**src/rtl/cordic_avalon_buffered.sv**
```systemverilog
// rtl/cordic_avalon_buffered.sv - Avalon-MM CORDIC sine/cosine with result FIFO and credit backpressure
// Optional registered interrupt is built when CORDIC_IRQ_EN is defined.
module cordic_avalon_buffered #(
  parameter int W      = 12,
  parameter int STAGES = 12,
  parameter int DEPTH  = 8
) (
  input  logic        clock,
  input  logic        resetn,
  input  logic        chipselect,
  input  logic [1:0]  address,
  input  logic        write,
  input  logic        read,
  input  logic [31:0] writedata,
  output logic [31:0] readdata,
  output logic        waitrequest,
  output logic [31:0] sincos_export,
  output logic        valid_export,
  output logic        irq
);
  localparam int DW = W + 2;
  localparam int AW = $clog2(DEPTH);
  localparam int CW = 7;

  typedef logic signed [DW-1:0] dp_t;

  // The two extra datapath bits sit below the Q(W-2) point as guard bits, so
  // per-stage shift truncation stays well below one output LSB.
  localparam longint X0_Q = ((longint'(607253) << (W - 2)) + 64'sd500000) / 64'sd1000000;
  localparam dp_t    X0   = dp_t'(X0_Q << 2);

  localparam logic signed [DW:0] SMAX = (DW+1)'((1 << (W - 1)) - 1);
  localparam logic signed [DW:0] SMIN = (DW+1)'(-(1 << (W - 1)));

  // atan(2^-i) in units of 2^-16 rad, rounded to Q2.(W-2) then placed on the guard-bit grid.
  function automatic dp_t atan_q(input int i);
    int q16;
    int sh;
    case (i)
      0:       q16 = 51472;
      1:       q16 = 30386;
      2:       q16 = 16055;
      3:       q16 = 8150;
      4:       q16 = 4091;
      5:       q16 = 2047;
      6:       q16 = 1024;
      7:       q16 = 512;
      8:       q16 = 256;
      9:       q16 = 128;
      10:      q16 = 64;
      11:      q16 = 32;
      12:      q16 = 16;
      13:      q16 = 8;
      14:      q16 = 4;
      15:      q16 = 2;
      default: q16 = 0;
    endcase
    sh = 18 - W;
    return dp_t'(((q16 + (1 << (sh - 1))) >> sh) << 2);
  endfunction

  function automatic logic [W-1:0] sat_out(input dp_t v);
    logic signed [DW:0] r;
    r = {v[DW-1], v};
    r = (r + (DW+1)'(2)) >>> 2;
    if (r > SMAX)      return SMAX[W-1:0];
    else if (r < SMIN) return SMIN[W-1:0];
    else               return r[W-1:0];
  endfunction

  logic          angle_wr, ctrl_wr, clr, rd_result;
  logic          no_credit, accept, push, pop;
  logic          fifo_empty, fifo_full;
  logic [CW-1:0] fifo_count, inflight;
  logic [CW:0]   used;
  logic [AW-1:0] wr_ptr, rd_ptr;
  logic [6:0]    irq_thr;
  logic          underflow;
  logic [W-1:0]  last_angle;

  assign angle_wr  = chipselect && write && (address == 2'd0);
  assign ctrl_wr   = chipselect && write && (address == 2'd3);
  assign rd_result = chipselect && read && (address == 2'd1);
  assign clr       = ctrl_wr && writedata[0];

  assign used        = {1'b0, fifo_count} + {1'b0, inflight};
  assign no_credit   = (used >= (CW+1)'(DEPTH));
  assign waitrequest = angle_wr && no_credit;
  assign accept      = angle_wr && !no_credit;

  assign fifo_empty = (fifo_count == '0);
  assign fifo_full  = (fifo_count == CW'(DEPTH));

  dp_t             xs [STAGES+1];
  dp_t             ys [STAGES+1];
  dp_t             zs [STAGES+1];
  logic [STAGES:0] vld;

  // Index 0 is the input register; index i+1 holds the output of rotation stage i.
  always_ff @(posedge clock or negedge resetn) begin
    if (!resetn) begin
      vld <= '0;
      for (int i = 0; i <= STAGES; i++) begin
        xs[i] <= '0;
        ys[i] <= '0;
        zs[i] <= '0;
      end
    end else begin
      vld[0] <= accept;
      if (accept) begin
        xs[0] <= X0;
        ys[0] <= '0;
        zs[0] <= dp_t'($signed(writedata[W-1:0])) <<< 2;
      end
      for (int i = 0; i < STAGES; i++) begin
        vld[i+1] <= vld[i];
        if (zs[i][DW-1]) begin
          xs[i+1] <= xs[i] + (ys[i] >>> i);
          ys[i+1] <= ys[i] - (xs[i] >>> i);
          zs[i+1] <= zs[i] + atan_q(i);
        end else begin
          xs[i+1] <= xs[i] - (ys[i] >>> i);
          ys[i+1] <= ys[i] + (xs[i] >>> i);
          zs[i+1] <= zs[i] - atan_q(i);
        end
      end
      if (clr) vld <= '0;
    end
  end

  logic signed [W-1:0] cos_w, sin_w;
  logic [31:0]         result_word;
  logic [31:0]         status_word;

  assign cos_w       = sat_out(xs[STAGES]);
  assign sin_w       = sat_out(ys[STAGES]);
  assign result_word = {16'(cos_w), 16'(sin_w)};
  assign status_word = {9'd0, inflight, 1'b0, fifo_count, 4'd0,
                        (inflight != '0), underflow, fifo_full, fifo_empty};

  assign push = vld[STAGES] && !clr;
  assign pop  = rd_result && !fifo_empty && !clr;

  logic [31:0] mem [DEPTH];

  always_ff @(posedge clock) begin
    if (push) mem[wr_ptr] <= result_word;
  end

  always_ff @(posedge clock or negedge resetn) begin
    if (!resetn) begin
      wr_ptr        <= '0;
      rd_ptr        <= '0;
      fifo_count    <= '0;
      inflight      <= '0;
      underflow     <= 1'b0;
      irq_thr       <= 7'd1;
      last_angle    <= '0;
      readdata      <= '0;
      sincos_export <= '0;
      valid_export  <= 1'b0;
    end else begin
      valid_export <= push;
      if (push) sincos_export <= result_word;

      if (clr) begin
        wr_ptr     <= '0;
        rd_ptr     <= '0;
        fifo_count <= '0;
        inflight   <= '0;
        underflow  <= 1'b0;
      end else begin
        if (push) wr_ptr <= wr_ptr + AW'(1);
        if (pop)  rd_ptr <= rd_ptr + AW'(1);
        fifo_count <= fifo_count + CW'(push) - CW'(pop);
        inflight   <= inflight + CW'(accept) - CW'(vld[STAGES]);
        if (rd_result && fifo_empty) underflow <= 1'b1;
      end

      if (ctrl_wr) irq_thr <= writedata[14:8];
      if (accept)  last_angle <= writedata[W-1:0];

      if (chipselect && read) begin
        case (address)
          2'd0:    readdata <= 32'($signed(last_angle));
          2'd1:    readdata <= fifo_empty ? 32'd0 : mem[rd_ptr];
          2'd2:    readdata <= status_word;
          default: readdata <= {17'd0, irq_thr, 8'd0};
        endcase
      end
    end
  end

`ifdef CORDIC_IRQ_EN
  always_ff @(posedge clock or negedge resetn) begin
    if (!resetn) irq <= 1'b0;
    else         irq <= (fifo_count >= irq_thr) || underflow;
  end
`else
  assign irq = 1'b0;
`endif

  logic unused_sink;
  assign unused_sink = ^{writedata, zs[STAGES]};

endmodule
```
**config.mk**
```make
export PLATFORM = asap7
export DESIGN_NAME = cordic_avalon_buffered
export DESIGN_NICKNAME = d
export VERILOG_FILES = /design/src/rtl/cordic_avalon_buffered.sv
export SDC_FILE = /design/constraint.sdc
export NUM_CORES = 1
export LEC_CHECK = 0
export BUFFER_PORTS_ARGS = -buffer_cell BUFx3_ASAP7_75t_R
export CAP_MARGIN = 20
export CORE_ASPECT_RATIO = 0.5
export CORE_MARGIN = 1.5
export CORE_UTILIZATION = 45
export CORNER = BC
export DETAILED_ROUTE_END_ITERATION = 6
export GPL_TIMING_DRIVEN = 1
export SYNTH_ARGS = -nofsm -noshare
export SYNTH_HDL_FRONTEND = slang
export SYNTH_SLANG_ARGS = --single-unit
```
**constraint.sdc**
```tcl
# times in ps, capacitances in fF
create_clock -name clock -period 503 [get_ports clock]
set_clock_uncertainty 15 [all_clocks]
set_input_delay 0 -clock clock [delete_from_list [all_inputs] [get_ports clock]]
set_output_delay 0 -clock clock [all_outputs]
set_load 5 [all_outputs]
```
======== After elaboration in Yosys (flattened, before gate mapping) ========
Memory sizes are Yosys's and may differ from the RTL's.
Index checks and enable logic that the tools add are counted.
word-level totals
  bits in latches ......................... 0
  bits in writable memories ............... 256
  logic and storage cells ................. 205
  output and inout port bits .............. 67
  memories kept ........................... 1
  input bits .............................. 39
  ROM bits ................................ 0
  register bits ........................... 592
cells by class
  bitwise operators ....................... 0
  multipliers ............................. 0
  order comparisons ....................... 5
  add/sub/neg operators ................... 76
  div/mod/pow operators ................... 0
  equality and inequality tests ........... 4
  multiplexer cells ....................... 51
  shift operators ......................... 0
  reductions and logical operators ........ 21
memories
  memory  words  bits a word  read ports  clocked after memory_dff  write ports  RTL line  RTL
  mem     8      32           1           0                         1            144       logic [31:0] mem [DEPTH];
operators by type and width
  kind                                                                   count
  14-bit two-way mux                                                     34
  32-bit case mux with 3 select lines                                    1
  12-bit two-way mux                                                     4
  14-bit by 12-bit adder with 14-bit output                              3
  14-bit by 12-bit subtractor with 14-bit output                         3
  32-bit two-way mux                                                     1
  14-bit by 3-bit adder with 15-bit output, second input constant        2
  14-bit by 10-bit adder with 14-bit output                              2
  14-bit by 10-bit adder with 14-bit output, second input constant       2
  14-bit by 11-bit adder with 14-bit output                              2
  14-bit by 3-bit adder with 14-bit output                               2
  14-bit by 4-bit adder with 14-bit output                               2
  14-bit by 5-bit adder with 14-bit output                               2
  14-bit by 6-bit adder with 14-bit output                               2
  14-bit by 7-bit adder with 14-bit output                               2
  14-bit by 8-bit adder with 14-bit output                               2
  14-bit by 9-bit adder with 14-bit output                               2
  14-bit by 10-bit subtractor with 14-bit output                         2
  14-bit by 10-bit subtractor with 14-bit output, second input constant  2
  14-bit by 11-bit subtractor with 14-bit output                         2
  14-bit by 3-bit subtractor with 14-bit output                          2
  14-bit by 4-bit subtractor with 14-bit output                          2
  14-bit by 5-bit subtractor with 14-bit output                          2
  14-bit by 6-bit subtractor with 14-bit output                          2
  other kinds (44)                                                       75

======== Logic depth before layout (Yosys ltp) ========
Gate-level depths: netlist of run 1.
  depth in word-level cells ............... 8
  depth in mapped cells ................... 17
  depth with buffers taken out ............ 16

======== Worst setup path before layout of run 1 ========
OpenSTA, ideal clock, no wires.
  kind .................................... flip-flop to flip-flop
  start point ............................. register zs[55] (netlist bit)
  end point ............................... register ys[41] (netlist bit)
  library setup time ...................... 14.7 ps
  stages on the path, launching flop included .. 17
  required time ........................... 473.3 ps
  buffers on the path ..................... 1
  data arrival time ....................... 411.5 ps
  path slack .............................. 61.9 ps
  cells stage by stage .................... DFFASRHQNx1 BUFx2 AND2x2 XNOR2x2 FAx1 INVx1 FAx1 FAx1 AO221x1 OA211x2 OR5x1 AO21x1 OA21x2 AO21x1 FAx1 XNOR2x2 XNOR2x2
between the ends
  longest elaborated chain between the ends .. 1
RTL lines
  what                               RTL line  RTL
  from (decl)                        96        dp_t zs [STAGES+1];
  from (signal, indexed assignment)  120       zs[i+1] <= zs[i] + atan_q(i);
  from (signal, indexed assignment)  124       zs[i+1] <= zs[i] - atan_q(i);
  14-bit two-way mux                 117       if (zs[i][DW-1]) begin
  to (signal, indexed assignment)    119       ys[i+1] <= ys[i] - (xs[i] >>> i);
  to (signal, indexed assignment)    123       ys[i+1] <= ys[i] + (xs[i] >>> i);
  to (decl)                          95        dp_t ys [STAGES+1];
Every way passes these cells.
A chain may end at the register's enable or synchronous reset.

======== Worst setup path after layout of run 1 ========
  start point ............................. register xs[51] (netlist bit)
  end point ............................... register ys[41] (netlist bit)
between the ends
  longest elaborated chain between the ends .. 2
RTL lines
  what                                                                                                              RTL line  RTL
  from (decl)                                                                                                       94        dp_t xs [STAGES+1];
  from (signal, indexed assignment)                                                                                 118       xs[i+1] <= xs[i] + (ys[i] >>> i);
  from (signal, indexed assignment)                                                                                 122       xs[i+1] <= xs[i] - (ys[i] >>> i);
  14-bit by 5-bit adder with 14-bit output / 14-bit by 5-bit subtractor with 14-bit output (equally long branches)  123, 119
  14-bit two-way mux (*)                                                                                            117
Every way passes the cells marked *; elsewhere a longest branch is shown, timed or not.

==> results of run 1 <==
-- final timing paths --
kind                        start  cells after the start      end
setup / recovery           xs[51]                     16   ys[41]
hold / removal             zs[74]                      1   zs[60]
setup reg to reg           xs[51]                     16   ys[41]
hold reg to reg            zs[74]                      1   zs[60]
max in group asynchronous  resetn                      8  xs[121]
min in group asynchronous  resetn                      8   ys[66]
-- sequential cells by signal (all words and copies together), names as in the netlist --
signal	count
readdata	28
rd_ptr	3
fifo_count	7
valid_export	1
last_angle	12
mem	192
wr_ptr	3
ys	152
underflow	1
irq_thr	7
zs	121
vld	13
inflight	7
xs	150
sincos_export	24
-- kinds of logic after synthesis --
kind of cell / share of synthesized area [%]
other: 0.0134
and+or+nand+nor: 18.4
AOI/OAI and AO/OA: 18.0
adders and majority gates: 4.02
buffers and inverters: 6.50
DFF: 39.3
xor gates and xnor gates: 13.7
-- cells in the final DEF, fill, tap and decap left out, types with 149 or more instances in the layout --
cell type and instances:
DFFASRHQNx1_ASAP7_75t_R 529, TIEHIx1_ASAP7_75t_R 529, INVx1_ASAP7_75t_R 478, XNOR2x2_ASAP7_75t_R 440, NAND2x1_ASAP7_75t_R 439, OA21x2_ASAP7_75t_R 355, AO21x1_ASAP7_75t_R 290, DFFHQNx1_ASAP7_75t_R 192
BUFx2_ASAP7_75t_R 167, OA211x2_ASAP7_75t_R 153, OR3x1_ASAP7_75t_R 149
-- synth_stat cells, types with 3 or more instances --
cell	instances	share of area [%]
OAI21x1_ASAP7_75t_R	74	1.3
BUFx2_ASAP7_75t_R	277	3.1
AND5x1_ASAP7_75t_R	25	0.45
OA31x2_ASAP7_75t_R	14	0.47
AO21x1_ASAP7_75t_R	290	3.9
AO221x1_ASAP7_75t_R	14	0.31
AND3x1_ASAP7_75t_R	129	1.7
AND5x2_ASAP7_75t_R	3	0.13
AND2x2_ASAP7_75t_R	147	2.0
XOR2x2_ASAP7_75t_R	111	2.7
BUFx6f_ASAP7_75t_R	3	0.067
AOI22x1_ASAP7_75t_R	3	0.067
AOI21x1_ASAP7_75t_R	26	0.47
BUFx3_ASAP7_75t_R	9	0.12
OR5x1_ASAP7_75t_R	23	0.41
OA21x2_ASAP7_75t_R	355	5.6
AO31x2_ASAP7_75t_R	26	0.93
DFFHQNx1_ASAP7_75t_R	192	8.6
AOI221x1_ASAP7_75t_R	6	0.19
AO32x1_ASAP7_75t_R	24	0.43
DFFASRHQNx1_ASAP7_75t_R	529	31
OR3x1_ASAP7_75t_R	149	2.0
OA221x2_ASAP7_75t_R	4	0.14
MAJx2_ASAP7_75t_R	74	1.5
OAI22x1_ASAP7_75t_R	6	0.13
NAND3x1_ASAP7_75t_R	14	0.34
AND4x1_ASAP7_75t_R	67	1.0
XNOR2x1_ASAP7_75t_R	5	0.13
XNOR2x2_ASAP7_75t_R	440	11
NOR3x1_ASAP7_75t_R	15	0.37
OA211x2_ASAP7_75t_R	153	2.7
AOI211x1_ASAP7_75t_R	8	0.21
FAx1_ASAP7_75t_R	81	2.5
OR2x2_ASAP7_75t_R	86	1.2
NOR2x1_ASAP7_75t_R	120	1.6
AO22x1_ASAP7_75t_R	15	0.30
OA22x2_ASAP7_75t_R	28	0.63
INVx1_ASAP7_75t_R	478	3.2
OR4x1_ASAP7_75t_R	84	1.3
OA33x2_ASAP7_75t_R	3	0.067
NAND2x1_ASAP7_75t_R	439	5.9
-- per-stage QoR --
step                instances  utilization, %  hold WS, ps  cell area (sq um)  setup slack, ps
finish                   5460            49.2         9.72                707             67.0
global route             5460            49.2         9.72                707             53.7
CTS                      5460            49.2         1.50                707             67.7
detailed placement       5229            46.9        -3.62                675             75.4
global placement         5229            46.9        -1.86                675             68.6
floorplan                5086               -        -40.8                675             61.9
-- metal layers --
layer	vias to the layer above	routed length [um]	GRT usage, %
M7	-	0	0
M6	0	0	0
M5	0	227	1.16
M4	177	744	1.24
M3	1663	6290	18.1
M2	23500	4960	20.7
M1	15600	-	-
-- layout make-up --
class	instances	share of cell area [%]
repair buffers	298	3.50
inverters	479	2.97
tie cells	530	3.28
well taps	299	1.23
flip-flops and latches	721	36.3
multi-input cells	3067	49.9
clock inverters	20	0.499
clock buffers	46	2.32
-- critical path, cell delays in order (launching register included) --
cell	delay, ps
DFFASRHQNx1_ASAP7_75t_R	43
INVx1_ASAP7_75t_R	15
AND2x2_ASAP7_75t_R	17
XNOR2x2_ASAP7_75t_R	27
FAx1_ASAP7_75t_R	17
INVx1_ASAP7_75t_R	12
FAx1_ASAP7_75t_R	26
FAx1_ASAP7_75t_R	26
AO221x1_ASAP7_75t_R	26
OA211x2_ASAP7_75t_R	33
OR5x1_ASAP7_75t_R	34
AO21x1_ASAP7_75t_R	19
OA21x2_ASAP7_75t_R	19
AO21x1_ASAP7_75t_R	18
FAx1_ASAP7_75t_R	20
XNOR2x2_ASAP7_75t_R	30
XNOR2x2_ASAP7_75t_R	20
==> qor.json, run 1 <==
{
  "die_height": {"value": 29.9, "unit": "um"},
  "clk_transition_reported_paths": {"value": 15, "unit": "ps"},
  "buffer_levels_on_the_longest_clock_path": {"value": 3},
  "fin_crit": {"value": 436, "unit": "ps"},
  "die_w": {"value": 56.8, "unit": "um"},
  "core.rowCount": {"value": 99},
  "syn_to_final_growth": {"value": 8.44, "unit": "%"},
  "io_buffer_count": {"value": 87},
  "cts.root.buffer_cell": {"value": "BUFx16f_ASAP7_75t_R"},
  "arrival": {"value": 476, "unit": "ps"},
  "post-route-drc-count": {"value": 0},
  "count_of_maximum_capacitance_violations": {"value": 0},
  "grt_first_pass_wirelength": {"value": 19300, "unit": "um"},
  "pin_count": {"value": 106},
  "fmaxAchievable": {"value": 2290, "unit": "MHz"},
  "synth_seq_area_share": {"value": 39.3, "unit": "%"},
  "placer_congestion_estimate": {"value": 0.562},
  "maxSlewViolCount": {"value": 0},
  "fillers": {"value": 6972},
  "total_area_of_multi_input_combinational_cells": {"value": 353, "unit": "sq um"},
  "yosys_most_used_dff": {"value": "DFFASRHQNx1_ASAP7_75t_R"},
  "globalRouteTotalUtil": {"value": 8.49, "unit": "%"},
  "final-hold-violation-count": {"value": 0},
  "grt_remaining_overflow": {"value": 0},
  "layout.area.seq": {"value": 257, "unit": "sq um"},
  "finish.net_count": {"value": 5253},
  "path_max_fanout": {"value": 5},
  "rrSetupSlack": {"value": 67, "unit": "ps"},
  "number_of_sinks_on_the_clock_net": {"value": 721},
  "avgSynthCellArea": {"value": 0.143, "unit": "sq um"},
  "post-dp-hpwl": {"value": 8670, "unit": "um"},
  "timing.final.crit_share": {"value": 86.7, "unit": "%"},
  "critical_path.startpoint_type": {"value": "flip-flop"},
  "drt_iter0_drc": {"value": 908},
  "number_of_unique_standard_cell_types_used_by_synthesis": {"value": 48},
  "antenna_left": {"value": 0},
  "antenna_cells": {"value": 0},
  "floorplan.initialDensity": {"value": 45.4, "unit": "%"},
  "synthesis.yosys.warnings": {"value": 1},
  "tritoncts": {"value": "built"},
  "synth_cells": {"value": 4558},
  "tightestPinTransition": {"value": 226, "unit": "ps"},
  "vias": {"value": 41000},
  "drive_above_1_share": {"value": 35.2, "unit": "%"},
  "cts.repair_timing.setup_buffer_count": {"value": 0},
  "drt-wirelength-per-cell": {"value": 2.24, "unit": "um"},
  "first_global_vias": {"value": 37400},
  "largest_net_degree_at_the_start_of_global_routing": {"value": 95},
  "min_path_type": {"value": "reg -> reg"},
  "synth-seq-cells": {"value": 721},
  "path_class": {"value": "reg -> reg"},
  "core-area": {"value": 1440, "unit": "sq um"},
  "cp.required": {"value": 543, "unit": "ps"},
  "ctsHtreeMaxLevel": {"value": 2},
  "clk_latency": {"value": 74, "unit": "ps"},
  "max-slew-margin-rel": {"value": 29.2, "unit": "%"},
  "async_reset_ff_share": {"value": 73.4, "unit": "%"},
  "cts_buffers": {"value": 36},
  "cts_hold_buf": {"value": 165},
  "grt_setup_unrepaired": {"value": "no"},
  "synth.cell_area": {"value": 652, "unit": "sq um"},
  "cp-end-kind": {"value": "flip-flop"},
  "outcome": {"value": "completed"},
  "die_area": {"value": 1700, "unit": "sq um"},
  "finalSetupTns": {"value": 0, "unit": "ps"},
  "drtPass1Iterations": {"value": 4},
  "vias_per_cell": {"value": 7.51},
  "setup_viol_count_final": {"value": 0},
  "detailed_route_wl": {"value": 12200, "unit": "um"}
}
Power of run 1 is left out: the tool's default activity adds up to more than one toggle a clock period on the data nets, which glitch-free logic cannot reach.
==> run 2, diff against run 1 <==
- ABC_AREA: unset -> 0
- PLACE_DENSITY_LB_ADDON: unset -> 0.15
- RECOVER_POWER: unset -> 25
==> qor.json, run 2 (same netlist as run 1, synthesis figures left out) <==
{
  "outcome": {"value": "complete, but fails checks"},
  "failed_checks": {"value": "max-capacitance violations, max-slew violations"},
  "min_path_type": {"value": "reg -> reg"},
  "largest_register": {"value": "mem"},
  "die_w": {"value": 56.8, "unit": "um"},
  "cts.root.buffer_cell": {"value": "BUFx16f_ASAP7_75t_R"},
  "drive_above_1_share": {"value": 35.2, "unit": "%"},
  "path_class": {"value": "reg -> reg"},
  "timing.critical_path.slowest_cell_delay": {"value": 43, "unit": "ps"},
  "core.rowCount": {"value": 99},
  "finish.net_count": {"value": 5257},
  "buffer_levels_on_the_longest_clock_path": {"value": 3},
  "io_buffer_count": {"value": 87},
  "drt-wirelength-per-cell": {"value": 2.26, "unit": "um"},
  "drt_iter0_drc": {"value": 890},
  "detailed_route_wl": {"value": 12300, "unit": "um"},
  "total_leakage_power": {"value": 409, "unit": "nW"},
  "grt_remaining_overflow": {"value": 0},
  "reg.largest.list": {"value": "mem x192, ys x152, xs x150"},
  "placer_congestion_estimate": {"value": 0.564},
  "syn_to_final_growth": {"value": 8.36, "unit": "%"},
  "number_of_sinks_on_the_clock_net": {"value": 721},
  "path_depth": {"value": 16},
  "layout.cells.most_common_list": {"value": "529 x DFFASRHQNx1_ASAP7_75t_R, 529 x TIEHIx1_ASAP7_75t_R, 478 x INVx1_ASAP7_75t_R, 440 x XNOR2x2_ASAP7_75t_R, 439 x NAND2x1_ASAP7_75t_R"},
  "antenna_cells": {"value": 0},
  "core-area": {"value": 1440, "unit": "sq um"},
  "grt_first_pass_wirelength": {"value": 19600, "unit": "um"},
  "final-hold-violation-count": {"value": 0},
  "depth_of_the_most_critical_reg_to_reg_path": {"value": 16},
  "clk_transition_reported_paths": {"value": 18, "unit": "ps"},
  "drtPass1Iterations": {"value": 4},
  "critical_path_buf_inv_count": {"value": 2},
  "vias_per_cell": {"value": 7.54},
  "hold_path_depth": {"value": 1},
  "ctsHtreeMaxLevel": {"value": 2},
  "min-delay-start": {"value": "zs[86]"},
  "antenna_left": {"value": 0},
  "critical-path-top-cell-by-count": {"value": "FAx1_ASAP7_75t_R"},
  "clk_latency": {"value": 71, "unit": "ps"},
  "max-slew-margin-rel": {"value": -29.4, "unit": "%"},
  "die_height": {"value": 29.9, "unit": "um"},
  "slowest_stage": {"value": "DFFASRHQNx1_ASAP7_75t_R"},
  "path_max_fanout": {"value": 5},
  "setup.worst_path.start": {"value": "xs[51]"},
  "post-dp-hpwl": {"value": 8650, "unit": "um"},
  "timing.final.crit_share": {"value": 86.1, "unit": "%"},
  "finalSetupTns": {"value": 0, "unit": "ps"},
  "cp-end-kind": {"value": "flip-flop"},
  "die_area": {"value": 1700, "unit": "sq um"},
  "tightestPinTransition": {"value": 414, "unit": "ps"},
  "globalRouteTotalUtil": {"value": 8.62, "unit": "%"},
  "power.density": {"value": 27400, "unit": "nW/um^2"},
  "pin_count": {"value": 106},
  "cts_buffers": {"value": 36},
  "path_delay_family": {"value": "compound AO/OA/AOI/OAI gates"},
  "timing.rr.start": {"value": "xs[51]"},
  "maxSlewViolCount": {"value": 280},
  "arrival": {"value": 475, "unit": "ps"},
  "setup_viol_count_final": {"value": 0},
  "fin_crit": {"value": 433, "unit": "ps"},
  "timing.critical_path.cells": {"value": "INVx1 -> AND2x2 -> XNOR2x2 -> FAx1 -> INVx1 -> FAx1 -> FAx1 -> AO221x1 -> OA211x2 -> OR5x1 -> AO21x1 -> OA21x2 -> AO21x1 -> FAx1 -> XNOR2x2 -> XNOR2x2"},
  "largest_net_degree_at_the_start_of_global_routing": {"value": 114},
  "fmaxAchievable": {"value": 2310, "unit": "MHz"},
  "grt_setup_unrepaired": {"value": "no"},
  "post-route-drc-count": {"value": 0},
  "critical_path.startpoint_type": {"value": "flip-flop"},
  "first_global_vias": {"value": 38000},
  "hold_slack": {"value": 7.81, "unit": "ps"},
  "irDropWorstVdd": {"value": 0.00785, "unit": "V"},
  "fillers": {"value": 6998},
  "vias": {"value": 41200},
  "largest_register_ff_count": {"value": 192},
  "tritoncts": {"value": "built"},
  "cp.required": {"value": 545, "unit": "ps"},
  "count_of_maximum_capacitance_violations": {"value": 2},
  "floorplan.initialDensity": {"value": 45.4, "unit": "%"}
}
-- run 2: cell type report --
type                       count  area (sq um)  share of cell area (%)
timing repair buffer         302          24.2                    3.43
sequential                   721           257                    36.3
multi-input combinational   3067           353                    50.0
tap                          299          8.72                    1.23
inverter                     479          21.0                    2.97
clock buffer                  53          17.7                    2.51
tie                          530          23.2                    3.28
clock inverter                12          2.19                   0.310
-- run 2: final timing paths --
kind | endpoint | slack (ps)
setup / recovery | ys[41] | 70
setup reg to reg | ys[41] | 70
hold / removal | zs[72] | 8
hold reg to reg | zs[72] | 8
max in group asynchronous | xs[111] | 198
min in group asynchronous | ys[19] | 39
-- run 2: metrics by stage --
step | cell area, sq um | instances | total power [mW] | utilization (%) | worst slack [ps]
after floorplan | 675 | 5086 | 16.6 | - | 61.9
after CTS | 707 | 5463 | 19.4 | 49.2 | 70.7
final | 707 | 5463 | 19.4 | 49.1 | 70.2
after detailed placement | 675 | 5232 | 17.5 | 46.9 | 73.6
after global routing | 707 | 5463 | 20.1 | 49.1 | 60.1
after global placement | 675 | 5232 | 17.4 | 46.9 | 69.9
-- run 2: power breakdown --
group / total (mW) / switching (mW) / internal (mW)
sequential: 5.30 / 1.39 / 3.91
combinational: 12.2 / 5.15 / 7.07
clock: 1.85 / 0.785 / 1.06
total: 19.4 / 7.33 / 12.0
-- run 2: timing repair --
item | 4_1_cts | 5_1_grt
endpoints found under the hold margin | 573 | 0
hold buffers | 166 | 0
setup buffers | 0 | 0
-- run 2: worst register-to-register path, stage by stage, from the launching register on --
cell                     delay [ps]
DFFASRHQNx1_ASAP7_75t_R          43
INVx1_ASAP7_75t_R                14
AND2x2_ASAP7_75t_R               17
XNOR2x2_ASAP7_75t_R              27
FAx1_ASAP7_75t_R                 18
INVx1_ASAP7_75t_R                13
FAx1_ASAP7_75t_R                 27
FAx1_ASAP7_75t_R                 27
AO221x1_ASAP7_75t_R              27
OA211x2_ASAP7_75t_R              33
OR5x1_ASAP7_75t_R                35
AO21x1_ASAP7_75t_R               20
OA21x2_ASAP7_75t_R               19
AO21x1_ASAP7_75t_R               18
FAx1_ASAP7_75t_R                 18
XNOR2x2_ASAP7_75t_R              29
XNOR2x2_ASAP7_75t_R              20
-- run 2: layer usage --
| metal | part of all wire (%) | global-route usage [%] | vias up | wire length (um) |
|---|---|---|---|---|
| M4 | 5.6 | 1.13 | 160 | 692 |
| M3 | 52 | 18.5 | 1558 | 6380 |
| M5 | 1.3 | 0.892 | 0 | 164 |
| M7 | 0 | 0 | - | 0 |
| M1 | - | - | 15700 | - |
| M6 | 0 | 0 | 0 | 0 |
| M2 | 41 | 21.2 | 23800 | 5110 |
No activity file was read; power rests on OpenSTA's default activity.
==> run 3, diff against run 2 <==
- ABC_CLOCK_PERIOD_IN_PS: unset -> 503
- PLACE_DENSITY_LB_ADDON: 0.15 -> 0.05
==> qor.json, run 3 (same netlist as run 1, synthesis figures left out) <==
{
  "outcome": {"value": "completed"},
  "arrival": {"value": 471, "unit": "ps"},
  "timing.critical_path.cells": {"value": "INVx1 -> AND2x2 -> XNOR2x2 -> FAx1 -> INVx1 -> FAx1 -> FAx1 -> AO221x1 -> OA211x2 -> OR5x1 -> AO21x1 -> OA21x2 -> AO21x1 -> FAx1 -> XNOR2x2 -> XNOR2x2"},
  "finalSetupTns": {"value": 0, "unit": "ps"},
  "maxSlewViolCount": {"value": 0},
  "min_path_type": {"value": "reg -> reg"},
  "clk_latency": {"value": 74, "unit": "ps"},
  "cts.root.buffer_cell": {"value": "BUFx16f_ASAP7_75t_R"},
  "detailed_route_wl": {"value": 12600, "unit": "um"},
  "tritoncts": {"value": "built"},
  "drt-wirelength-per-cell": {"value": 2.31, "unit": "um"},
  "buffer_levels_on_the_longest_clock_path": {"value": 3},
  "critical_path.startpoint_type": {"value": "flip-flop"},
  "pin_count": {"value": 106},
  "count_of_maximum_capacitance_violations": {"value": 0},
  "clk_transition_reported_paths": {"value": 21, "unit": "ps"},
  "rrSetupSlack": {"value": 73, "unit": "ps"},
  "dpl_cell_area": {"value": 675, "unit": "sq um"},
  "depth_of_the_most_critical_reg_to_reg_path": {"value": 16},
  "path_max_fanout": {"value": 5},
  "largest_net_degree_at_the_start_of_global_routing": {"value": 146},
  "grt_setup_unrepaired": {"value": "no"},
  "m4_usage": {"value": 1.17, "unit": "%"},
  "place_inst": {"value": 5233},
  "tightestPinTransition": {"value": 300, "unit": "ps"},
  "critical-path-top-cell-by-count": {"value": "FAx1_ASAP7_75t_R"},
  "antenna_left": {"value": 0},
  "die_area": {"value": 1700, "unit": "sq um"},
  "final-hold-violation-count": {"value": 0},
  "ctsHtreeMaxLevel": {"value": 2},
  "number_of_sinks_on_the_clock_net": {"value": 721},
  "final_cell_count_no_fill": {"value": 5468},
  "io_buffer_count": {"value": 87},
  "reg.largest.list": {"value": "mem x192, ys x152, xs x150"},
  "path_class": {"value": "reg -> reg"},
  "max-slew-margin-rel": {"value": 6.16, "unit": "%"},
  "worst_r2r_end": {"value": "ys[41]"},
  "vias": {"value": 41300},
  "layout.cells.most_common_list": {"value": "529 x DFFASRHQNx1_ASAP7_75t_R, 529 x TIEHIx1_ASAP7_75t_R, 478 x INVx1_ASAP7_75t_R, 440 x XNOR2x2_ASAP7_75t_R, 439 x NAND2x1_ASAP7_75t_R"},
  "setup_viol_count_final": {"value": 0},
  "largest_register": {"value": "mem"},
  "core.rowCount": {"value": 99},
  "timing.rr.start": {"value": "xs[51]"},
  "timing.final.crit_share": {"value": 85.6, "unit": "%"},
  "largest_register_ff_count": {"value": 192},
  "die_w": {"value": 56.8, "unit": "um"},
  "grtUsagem2": {"value": 22.3, "unit": "%"},
  "drt_iter0_drc": {"value": 820},
  "post-route-drc-count": {"value": 0},
  "core-area": {"value": 1440, "unit": "sq um"},
  "floorplan.initialDensity": {"value": 45.4, "unit": "%"},
  "slowest_stage": {"value": "DFFASRHQNx1_ASAP7_75t_R"},
  "die_height": {"value": 29.9, "unit": "um"},
  "syn_to_final_growth": {"value": 8.33, "unit": "%"},
  "finish.net_count": {"value": 5261},
  "cp-end-kind": {"value": "flip-flop"},
  "cp.required": {"value": 544, "unit": "ps"},
  "cts_buffers": {"value": 36},
  "fin_crit": {"value": 430, "unit": "ps"},
  "first_global_vias": {"value": 37200},
  "grt_util_m3": {"value": 18.0, "unit": "%"},
  "placer_congestion_estimate": {"value": 0.561},
  "drtPass1Iterations": {"value": 6},
  "setup.worst_path.start": {"value": "xs[51]"},
  "worstSetupEndpoint": {"value": "ys[41]"},
  "grt_remaining_overflow": {"value": 0},
  "timing.critical_path.slowest_cell_delay": {"value": 43, "unit": "ps"},
  "drive_above_1_share": {"value": 35.3, "unit": "%"},
  "fmaxAchievable": {"value": 2320, "unit": "MHz"},
  "cts.repair_timing.setup_buffer_count": {"value": 0},
  "post-dp-hpwl": {"value": 8890, "unit": "um"},
  "grt_first_pass_wirelength": {"value": 19700, "unit": "um"},
  "antenna_cells": {"value": 0},
  "design_area": {"value": 706, "unit": "sq um"},
  "fillers": {"value": 7194},
  "globalRouteTotalUtil": {"value": 8.74, "unit": "%"},
  "grt_most_used_layer": {"value": "M2"},
  "vias_per_cell": {"value": 7.55}
}
run 3: cell count changes in the layout (fill, tap and decap cells not counted), sizes merged:
cell | previous run | this run
BUF | 355 | 353
INV | 487 | 494
run 3: cell type report:
class	instances	area (sq um)	area share (%)
clock inverter	19	2.76	0.390
multi-input combinational	3067	353	50.0
sequential	721	257	36.3
timing repair buffer	306	24.8	3.50
tie	530	23.2	3.28
tap	299	8.72	1.23
clock buffer	47	16.4	2.32
inverter	479	21.0	2.97
run 3: per-layer routing:
metal | wire length [um] | vias up
M4 | 647 | 150
M1 | - | 15700
M2 | 5500 | 24100
M7 | 0 | -
M3 | 6270 | 1423
M5 | 208 | 0
M6 | 0 | 0
run 3: worst min path at each step:
stage	depth (start not counted)	endpoint	slack, ps	from
floorplan	0	irq_thr[0]	-41	resetn
global placement	1	sincos_export[23]	-11	resetn
detailed placement	1	sincos_export[23]	-12	resetn
CTS	9	underflow	0.6	address[1]
global route	1	zs[105]	10	zs[119]
finish	1	zs[74]	8	zs[88]
run 3: timing repair:
action | 4_1_cts | 5_1_grt
endpoints found under the hold margin | 622 | 0
endpoints found under the setup margin | 0 | 0
hold buffers | 168 | 0
run 3: through the flow:
step	worst slack [ps]	utilization [%]	hold WS [ps]
detailed placement	74.5	47.0	-11.6
finish	72.6	49.1	7.68
global placement	72.2	47.0	-11.3
CTS	71.4	49.1	0.566
global route	57.6	49.1	9.72
floorplan	61.9	-	-40.8
run 3: worst max-delay path: cells and delay by family, from the launching register on:
kind                       cells  cell delay, ps
buffers and inverters          2              27
adders and majority gates      4              89
xor gates and xnor gates       3              76
DFF                            1              43
and+or+nand+nor                2              50
AOI/OAI and AO/OA              5             115
Power of run 3 is left out for the same reason.
